$ cat config.mk
export PLATFORM = ihp-sg13g2
export DESIGN_NAME = pair_input_conditioner
export DESIGN_NICKNAME = d
export VERILOG_FILES = /design/src/rtl/pair_input_conditioner.sv
export SDC_FILE = /design/constraint.sdc
export NUM_CORES = 1
export LEC_CHECK = 0
export BUFFER_PORTS_ARGS = -buffer_cell sg13g2_buf_2
export CORE_AREA = 25 25 88 91
export DETAILED_ROUTE_END_ITERATION = 8
export DIE_AREA = 0 0 113 116
export SLEW_MARGIN = 20
export SYNTH_ARGS = -nofsm -noshare
export SYNTH_HDL_FRONTEND = slang
export SYNTH_SLANG_ARGS = --single-unit
$ cat constraint.sdc
create_clock -name clk -period 1.35 [get_ports clk]
set_input_delay 0.27 -clock clk [delete_from_list [all_inputs] [get_ports clk]]
set_output_delay 0.27 -clock clk [all_outputs]
set_load 0.01 [all_outputs]
$ cat src/rtl/pair_input_conditioner.sv
// Two-line synchroniser plus pair debouncer feeding the i1/i2 recogniser.
// The pair is accepted as a unit, so no transient combination reaches i1/i2.
module pair_input_conditioner #(
  parameter int SYNC_STAGES   = 2,
  parameter int STABLE_CYCLES = 4
) (
  input  logic clk,
  input  logic rst,
  input  logic i1_raw,
  input  logic i2_raw,
  input  logic hold,
  output logic i1,
  output logic i2,
  output logic chg
);

  localparam int CW = $clog2(STABLE_CYCLES + 1);
  localparam logic [CW-1:0] CNT_LAST = CW'(STABLE_CYCLES - 1);

  logic [SYNC_STAGES-1:0] sy1_q;
  logic [SYNC_STAGES-1:0] sy2_q;
  logic [1:0]             s;

  logic [1:0]    cand_q;
  logic [1:0]    cand_d;
  logic [CW-1:0] cnt_q;
  logic [CW-1:0] cnt_d;
  logic [1:0]    out_q;
  logic [1:0]    out_d;
  logic          chg_q;
  logic          chg_d;

  always_ff @(posedge clk or posedge rst) begin
    if (rst) begin
      sy1_q <= '0;
      sy2_q <= '0;
    end else begin
      sy1_q <= {sy1_q[SYNC_STAGES-2:0], i1_raw};
      sy2_q <= {sy2_q[SYNC_STAGES-2:0], i2_raw};
    end
  end

  assign s = {sy1_q[SYNC_STAGES-1], sy2_q[SYNC_STAGES-1]};

  // Any synchronised change restarts qualification from zero.
  always_comb begin
    cand_d = cand_q;
    cnt_d  = '0;
    out_d  = out_q;
    chg_d  = 1'b0;
    if (s != cand_q) begin
      cand_d = s;
    end else if (hold) begin
      cnt_d = '0;
    end else if (cand_q == out_q) begin
      cnt_d = '0;
    end else if (cnt_q == CNT_LAST) begin
      out_d = cand_q;
      chg_d = 1'b1;
    end else begin
      cnt_d = cnt_q + CW'(1);
    end
  end

  always_ff @(posedge clk or posedge rst) begin
    if (rst) begin
      cand_q <= '0;
      cnt_q  <= '0;
      out_q  <= '0;
      chg_q  <= 1'b0;
    end else begin
      cand_q <= cand_d;
      cnt_q  <= cnt_d;
      out_q  <= out_d;
      chg_q  <= chg_d;
    end
  end

  assign i1  = out_q[1];
  assign i2  = out_q[0];
  assign chg = chg_q;

endmodule
==> out/qor.txt, run 1 <==
Area added between synthesis and finish: 10.4%
Remaining antenna violation count: 0
RSZ-0062 raised after global routing: no
Gpl congestion: 0.473
Vias in the first global route: 248
Wl on Metal2: 495 um
Slew Viols, Final: 0
Fillcell total: 288
Drt first pass iters: 3
Worst Setup End Kind: flop
Syn nets: 38
Critical path required time: 1.40 ns
Die Y: 116 um
Worst Hold Class: in2reg
Io pins: 8
Reg2reg start: cand_q[0]$_DFFE_PP0P_
Synthesized flop and latch total: 12
Final-report setup violation count: 0
Tcrit/Tclk final: 69.3%
CP Max Fanout: 4
Sequential-to-total area share from yosys stat: 73.1%
Final setup TNS: 0 ns
Routed wl Metal4: 0 um
Total congestion overflow: 0
Fmax: 1070 MHz
Worst reg2reg endpoint: out_q[1]$_DFFE_PP0P_
Place WS: 0.410 ns
R2R cell count: 4
Arr. time, crit path: 0.99 ns
CTS Sinks: 12
Setup WS post-layout: 0.414 ns
Vias per cell: 5.50
CTS Hold Bufs: 0
Clk root buf: buf_2
Cell Area, Synth: 804 um^2
First-pass GRT wire length: 1580 um
Max-slew headroom: 91.2%
DR vias: 231
Setup slack, reg-to-reg: 0.41 ns
Die width: 113 um
Clk buf depth: 2
Metal3 WL: 512 um
CP startpoint kind: flop
Fraction of layout cells with a size suffix above 1: 26.2%
Starting Density: 20.0%
Initial antenna violation count: 0
Global Route Usage Sum: 1.25%
TritonCTS clock tree: done
Peak supply drop: 4.71 mV
Clock skew: 0.00239 ns
Total core area: 0.00401 mm^2
# H-tree levels: 1
Leakage: 0.196 uW
Minimum clock period: 0.936 ns
Synth warn: 1
Routed Wire Length: 1010 um
Distinct cell type count after synthesis: 13
Post-CTS Setup Bufs: 0
Die area: 0.0131 mm^2
CP Class: reg2reg
Worst-Skew Late Latency: 0.16 ns
Initial DRC Count: 12
Hold Path End: sy2_q[0]$_DFF_PP0_
Max-fanout violation count: 0
IO Port Bufs: 7
Row Count: 17
Largest net degree at the start of global routing: 8
DRC: 0
Diode count: 0
Resize count post-CTS: 0
CTS Buf Count: 3
Tap cells: 0
Status: finished, final reports clean
Worst-Margin Slew: 0.221 ns
Final hold viol count: 0
HP Start: i2_raw
Pwr dens: 687 mW/mm^2
Mean routed wirelength per cell: 24.0 um
Fin nets: 49
Mean Syn Cell Area: 24.4 um^2
Clock transition at the registers of the reported paths: 0.06 ns
Post-Syn Instances: 33
# Max-Cap Violations: 0
Min-Delay Path Depth: 1
how the worst max path moves through the flow:
stage                                from                   end  slack [ns]  cells past startpoint
floorplan           cand_q[0]$_DFFE_PP0P_  out_q[0]$_DFFE_PP0P_        0.51                      4
global route        cand_q[0]$_DFFE_PP0P_    cnt_q[0]$_DFF_PP0_        0.30                      4
detailed placement  cand_q[0]$_DFFE_PP0P_  out_q[1]$_DFFE_PP0P_        0.41                      4
CTS                 cand_q[0]$_DFFE_PP0P_  out_q[1]$_DFFE_PP0P_        0.39                      4
finish              cand_q[0]$_DFFE_PP0P_  out_q[1]$_DFFE_PP0P_        0.41                      4
global placement    cand_q[0]$_DFFE_PP0P_  out_q[1]$_DFFE_PP0P_        0.45                      4
layout by cell type, fill, tap and decap left out:
| master | count |
|---|---|
| dfrbpq_1 | 12 |
| buf_1 | 1 |
| xor2_1 | 1 |
| nor3_1 | 1 |
| nand2_2 | 1 |
| mux2_1 | 2 |
| buf_2 | 10 |
| nand2b_1 | 1 |
| or2_1 | 1 |
| xnor2_1 | 3 |
| nor2_1 | 3 |
| nand2_1 | 3 |
| a221oi_1 | 1 |
| inv_1 | 2 |
cells by family (layout without fill, tap and decap cells):
kind of cell | count (synthesis) | count (layout) | synth area share (%)
and+or+nand+nor | 10 | 10 | 10.2
DFF | 12 | 12 | 73.1
AOI/OAI and AO/OA | 1 | 1 | 1.81
muxes | 2 | 2 | 4.51
buffers and inverters | 4 | 13 | 3.16
xor gates and xnor gates | 4 | 4 | 7.22
worst max-delay path: stages (launching register included):
cell,delay (ns)
dfrbpq_1,0.22
or2_1,0.12
a221oi_1,0.23
nand2_2,0.11
mux2_1,0.15
per-layer routing:
metal   part of all wire, %  vias up  GRT usage, %
Metal5                    0        -             0
Metal2                   49       98          2.43
Metal4                    0        0             0
Metal1                    -      133             -
Metal3                   51        0          2.55
area by class of cell:
class	count	area [um^2]	share of cell area (%)
inverter	2	10.9	1.23
clock buffer	3	27.2	3.07
sequential	12	588	66.3
timing repair buffer	8	70.8	7.98
multi-input combinational	17	191	21.5
state kept, by name (all words and copies together) (netlist names):
name and cells:
chg 1, cnt_q 3, sy2_q 2, out_q 2, cand_q 2, sy1_q 2
per-stage QoR:
step	hold WS, ns	cells	instance area (um^2)	total power, uW	util, %
finish	0.194	42	887	610	22.1
CTS	0.184	42	887	617	22.1
global route	0.176	42	887	628	22.1
global placement	0.184	39	860	509	21.4
detailed placement	0.186	39	860	511	21.4
floorplan	0.184	33	804	504	-
Yosys cell counts, drive strengths merged:
cell type,number,area share [%]
or2,1,1.1
mux2,2,4.5
nand2,4,4.1
buf,2,1.8
nor3,1,1.1
xnor2,3,5.4
a221oi,1,1.8
dfrbpq,12,73
nor2,3,2.7
nand2b,1,1.1
xor2,1,1.8
inv,2,1.4
power breakdown:
group / total, uW / internal, uW / switching [uW]
registers: 486 / 482 / 3.95
logic: 16.6 / 7.98 / 8.58
clock network: 107 / 44.3 / 62.7
total: 610 / 534 / 75.3
Power figures use the tool's default switching activity.
==> run 2, diff against run 1 <==
Clock period 1.35 ns to 0.9 ns, I/O delays scaled along.
==> run 2 against run 1 <==
Net effect: combinational power grew 61%; clock power grew 50%; clock-buffer cell count is the same; final cell count grew 9.5%; wire length shrank 6.5%; critical path depth is the same; sequential power grew 50%; design area grew 3.9%; sequential cell count is the same; non-clock buffer count grew 4; sequential share of layout area shrank 2.1 points; critical endpoint is now out_q[0]$_DFFE_PP0P_; largest cell class unchanged; highest routed layer unchanged.
==> out/qor.txt, run 2 (synthesized netlist as in run 1, its figures left out) <==
Status: finished, final reports clean (unchanged)
Remaining antenna violation count: 0 (unchanged)
Worst-Skew Late Latency: 0.16 ns (about the same)
Final hold viol count: 0 (unchanged)
Busiest grt layer: Metal3 (unchanged)
Worst-Margin Slew: 0.192 ns (was 0.221 ns)
GR Util Metal3: 2.83% (was 2.55%)
Top reg by flops: cnt_q (unchanged)
Die width: 113 um (unchanged)
Mean routed wirelength per cell: 20.5 um (was 24.0 um)
Worst Hold Class: in2reg (unchanged)
CTS Sinks: 12 (unchanged)
Clock skew: 0.00159 ns (was 0.00239 ns)
Metal4 global-route usage: 0% (unchanged)
Clock transition at the registers of the reported paths: 0.06 ns (about the same)
Commonest non-fill, non-tap cells in the layout: 11 x buf_2, 10 x dfrbpq_1, 4 x buf_1 (was 12 x dfrbpq_1, 10 x buf_2, 3 x nand2_1, 3 x xnor2_1, 3 x nor2_1)
Tap cells: 0 (unchanged)
Pwr dens: 996 mW/mm^2 (was 687 mW/mm^2)
# Max-Cap Violations: 0 (unchanged)
DR vias: 244 (was 231)
Peak supply drop: 4.70 mV (was 4.71 mV)
Largest net degree at the start of global routing: 7 (was 8)
Row Count: 17 (unchanged)
Drt first pass iters: 2 (was 3)
Commonest non-fill, non-tap cell in the layout: buf_2 (was dfrbpq_1)
Max-fanout violation count: 0 (unchanged)
Routed Wire Length: 942 um (was 1010 um)
Diode count: 0 (unchanged)
Leakage: 0.196 uW (about the same)
Fmax: 1120 MHz (was 1070 MHz)
Gpl congestion: 0.472 (was 0.473)
Minimum clock period: 0.891 ns (was 0.936 ns)
Slew Viols, Final: 0 (unchanged)
Io pins: 8 (unchanged)
IO Port Bufs: 7 (unchanged)
Layout Utilization: 23.0% (was 22.1%)
Detailed Place HPWL: 768 um
Critical path required time: 0.95 ns (was 1.40 ns)
DRC: 0 (unchanged)
Arr. time, crit path: 0.94 ns (was 0.99 ns)
CP Class: reg2reg (unchanged)
Setup WS post-layout: 0.00883 ns (was 0.414 ns)
Hold slack final: 0.0997 ns (was 0.194 ns)
Die area: 0.0131 mm^2 (unchanged)
CTS Hold Bufs: 0 (unchanged)
Worst Setup End Kind: flop (unchanged)
Area added between synthesis and finish: 14.7% (was 10.4%)
Global Route Usage Sum: 1.26% (was 1.25%)
CTS Buf Count: 3 (unchanged)
Initial antenna violation count: 0 (unchanged)
Total core area: 0.00401 mm^2 (unchanged)
Metal2 Use GR: 2.11% (was 2.43%)
Vias per cell: 5.30 (was 5.50)
CP Max Fanout: 4 (unchanged)
Max-slew headroom: 92.3% (was 91.2%)
Clk buf depth: 2 (unchanged)
Fin nets: 53 (was 49)
RSZ-0062 raised after global routing: yes (was no)
Total congestion overflow: 0 (unchanged)
Largest register FFs: 3 (unchanged)
Die Y: 116 um (unchanged)
Overall power: 918 uW (was 610 uW)
CP startpoint kind: flop (unchanged)
Place WS: -0.00143 ns (was 0.410 ns)
Vias in the first global route: 299 (was 248)
# H-tree levels: 1 (unchanged)
TritonCTS clock tree: done (unchanged)
First-pass GRT wire length: 1610 um (was 1580 um)
Final-report setup violation count: 0 (unchanged)
Starting Density: 20.0% (unchanged)
Tcrit/Tclk final: 99.0% (was 69.3%)
Fraction of layout cells with a size suffix above 1: 30.4% (was 26.2%)
Initial DRC Count: 22 (was 12)
Clk root buf: buf_2 (unchanged)
-- run 2: final timing paths --
kind	slack, ns	startpoint	endpoint	depth (start not counted)
worst max register to register	0.009	cand_q[0]$_DFFE_PP0P_	out_q[0]$_DFFE_PP0P_	4
max in group asynchronous	0.44	rst	sy2_q[1]$_DFF_PP0_	3
min in group asynchronous	0.28	rst	sy1_q[0]$_DFF_PP0_	2
worst min register to register	0.20	sy1_q[0]$_DFF_PP0_	sy1_q[1]$_DFF_PP0_	0
worst max-delay path	0.009	cand_q[0]$_DFFE_PP0P_	out_q[0]$_DFFE_PP0P_	4
worst min-delay path	0.1	i2_raw	sy2_q[0]$_DFF_PP0_	1
-- run 2: worst max-delay path, stage by stage, from the launching register on --
cell	delay (ns)
dfrbpq_2	0.21
or2_1	0.10
a221oi_1	0.21
nand2_2	0.11
mux2_1	0.15
-- run 2: timing repair --
item                                    4_1_cts  5_1_grt
setup buffers                                 1        1
endpoints found under the setup margin        2        6
pin swaps                                     2        5
gates resized for setup                       2        0
-- run 2: cell type report --
| class | instances | area [um^2] |
|---|---|---|
| multi-input combinational | 17 | 191 |
| fill | 279 | 3090 |
| timing repair buffer | 12 | 102 |
| clock buffer | 3 | 27.2 |
| inverter | 2 | 10.9 |
| sequential | 12 | 591 |
-- run 2: metrics by stage --
stage	TNS, ns	instances	cell area, um^2
2_1_floorplan	0	33	804
3_3_place_gp	0	41	876
3_5_place_dp	-0.00242	41	876
4_1_cts	0	45	914
5_1_grt	-0.336	46	922
6_report	0	46	922
-- run 2: report_power, final --
| part | total [uW] | internal [uW] | switching, uW |
|---|---|---|---|
| clock | 160 | 66.4 | 93.2 |
| sequential | 731 | 725 | 5.50 |
| combinational | 26.8 | 13.8 | 13.0 |
| total | 918 | 806 | 112 |
-- run 2: routing by layer --
layer	routed length, um	vias up
Metal5	0	-
Metal4	0	0
Metal3	538	0
Metal2	403	105
Metal1	-	139
==> run 3, diff against run 2 <==
Clock period 0.9 ns to 0.8 ns, I/O delays scaled along.
==> run 3 against run 2 <==
Net effect: the flow now finishes with violations (negative setup slack); combinational power grew 24%; largest power group unchanged; worst setup slack lost 0.10 ns; die area is the same.
==> out/qor.txt, run 3 (synthesized netlist as in run 1, its figures left out) <==
Vias per cell: 5.17 (was 5.30)
Max-slew headroom: 91.7% (was 92.3%)
DR vias: 243 (was 244)
CP Max Fanout: 4 (unchanged)
Peak supply drop: 6.85 mV (was 4.70 mV)
Crit. Startpoint: cand_q[0]$_DFFE_PP0P_ (unchanged)
Clock transition at the registers of the reported paths: 0.06 ns (about the same)
Worst Hold Class: in2reg (unchanged)
CTS Sinks: 12 (unchanged)
TritonCTS clock tree: done (unchanged)
CTS Buf Count: 3 (unchanged)
Worst reg2reg endpoint: out_q[0]$_DFFE_PP0P_ (unchanged)
Minimum clock period: 0.893 ns (was 0.891 ns)
Fmax: 1120 MHz (about the same)
Clk buf depth: 2 (unchanged)
Fraction of layout cells with a size suffix above 1: 36.2% (was 30.4%)
Vias in the first global route: 254 (was 299)
Largest register FFs: 3 (unchanged)
Min-Delay Path Depth: 1 (unchanged)
Diode count: 0 (unchanged)
Mean routed wirelength per cell: 20.5 um (about the same)
Initial antenna violation count: 0 (unchanged)
R2R cell count: 4 (unchanged)
Remaining antenna violation count: 0 (unchanged)
Drt first pass iters: 4 (was 2)
Tap cells: 0 (unchanged)
DRC: 0 (unchanged)
Routed Wire Length: 965 um (was 942 um)
CP startpoint kind: flop (unchanged)
Setup WS post-layout: -0.0934 ns (was 0.00883 ns)
First-pass GRT wire length: 1450 um (was 1610 um)
Largest net degree at the start of global routing: 9 (was 7)
Max-fanout violation count: 0 (unchanged)
Final hold viol count: 0 (unchanged)
Total congestion overflow: 0 (unchanged)
# Max-Cap Violations: 0 (unchanged)
Reg2reg start: cand_q[0]$_DFFE_PP0P_ (unchanged)
Hold Path End: sy2_q[0]$_DFF_PP0_ (unchanged)
Fin nets: 53 (unchanged)
Overall power: 1060 uW (was 918 uW)
Gpl congestion: 0.472 (about the same)
Final setup TNS: -0.377 ns (was 0 ns)
Post-CTS Setup Bufs: 0 (was 1)
Initial DRC Count: 6 (was 22)
CP Class: reg2reg (unchanged)
Io pins: 8 (unchanged)
Fillcell total: 279 (unchanged)
Die width: 113 um (unchanged)
Commonest non-fill, non-tap cells in the layout: 10 x buf_2, 7 x dfrbpq_1, 5 x dfrbpq_2, 5 x buf_1 (was 11 x buf_2, 10 x dfrbpq_1, 4 x buf_1)
Clk root buf: buf_2 (unchanged)
IO Port Bufs: 7 (unchanged)
Place WS: -0.0774 ns (was -0.00143 ns)
Pwr dens: 1110 mW/mm^2 (was 996 mW/mm^2)
Setup slack, reg-to-reg: -0.09 ns (was 0.009 ns)
Slew Viols, Final: 0 (unchanged)
Die area: 0.0131 mm^2 (unchanged)
Die Y: 116 um (unchanged)
Detailed Place HPWL: 765 um (was 768 um)
Clock skew: 0.00266 ns (was 0.00159 ns)
Row Count: 17 (unchanged)
Worst Setup End Kind: flop (unchanged)
Global Route Usage Sum: 1.17% (was 1.26%)
Worst-Skew Late Latency: 0.16 ns (about the same)
HP Start: i2_raw (unchanged)
Final-report setup violation count: 6 (was 0)
Leakage: 0.195 uW (was 0.196 uW)
Total core area: 0.00401 mm^2 (unchanged)
Tcrit/Tclk final: 112% (was 99.0%)
Status: finished with violations (was finished, final reports clean)
Critical path required time: 0.85 ns (was 0.95 ns)
# H-tree levels: 1 (unchanged)
Worst-Margin Slew: 0.208 ns (was 0.192 ns)
Violated checks: negative setup slack
Area added between synthesis and finish: 18.1% (was 14.7%)
RSZ-0062 raised after global routing: yes (unchanged)
Top reg by flops: cnt_q (unchanged)
Arr. time, crit path: 0.94 ns (about the same)
Commonest non-fill, non-tap cell in the layout: buf_2 (unchanged)
Starting Density: 20.0% (unchanged)
==> run 3: worst max-delay path, cell delays in order, from the launching register on <==
cell      delay [ns]
dfrbpq_2        0.21
xnor2_1         0.10
a221oi_1        0.22
nand2_2         0.11
mux2_1          0.15
==> run 3: report_power, final <==
| part | internal [uW] | switching (uW) | total, uW |
|---|---|---|---|
| sequential | 817 | 6.26 | 823 |
| combinational | 18.1 | 15.3 | 33.3 |
| clock | 88.8 | 111 | 200 |
| total | 924 | 133 | 1060 |
==> run 3: stage by stage <==
| step | hold WS, ns | util [%] | cells | area, um^2 |
|---|---|---|---|---|
| 2_1_floorplan | 0.184 | - | 33 | 809 |
| 3_3_place_gp | 0.184 | 22.7 | 43 | 911 |
| 3_5_place_dp | 0.185 | 22.7 | 43 | 911 |
| 4_1_cts | 0.0697 | 23.7 | 47 | 949 |
| 5_1_grt | 0.0486 | 23.7 | 47 | 949 |
| 6_report | 0.0786 | 23.7 | 47 | 949 |
==> run 3: cell type report <==
class                   instances  area [um^2]  share of cell area (%)
flip-flops and latches         12          597                    62.9
repair buffers                 12          116                    12.2
inverters                       2         10.9                    1.15
clock buffers                   4         34.5                    3.63
multi-input cells              17          191                    20.1
==> run 3: per-layer routing <==
metal,GRT usage (%),wire length [um],vias up
Metal5,0,0,-
Metal4,0,0,0
Metal3,2.80,544,0
Metal2,1.72,421,103
Metal1,-,-,140
==> run 3: worst max-delay path by stage <==
stage,cells past startpoint,to,slack (ns)
CTS,4,out_q[0]$_DFFE_PP0P_,-0.10
finish,4,out_q[0]$_DFFE_PP0P_,-0.09
global route,4,out_q[0]$_DFFE_PP0P_,-0.16
detailed placement,4,out_q[0]$_DFFE_PP0P_,-0.08
floorplan,4,out_q[1]$_DFFE_PP0P_,-0.02
global placement,4,out_q[1]$_DFFE_PP0P_,-0.05
==> run 3: what timing repair did <==
action                     CTS  global route
hold buffers                 0             0
setup endpoints to repair    6             6
hold endpoints to repair     0             0
resized for setup            2             0
pin swaps                    2             3
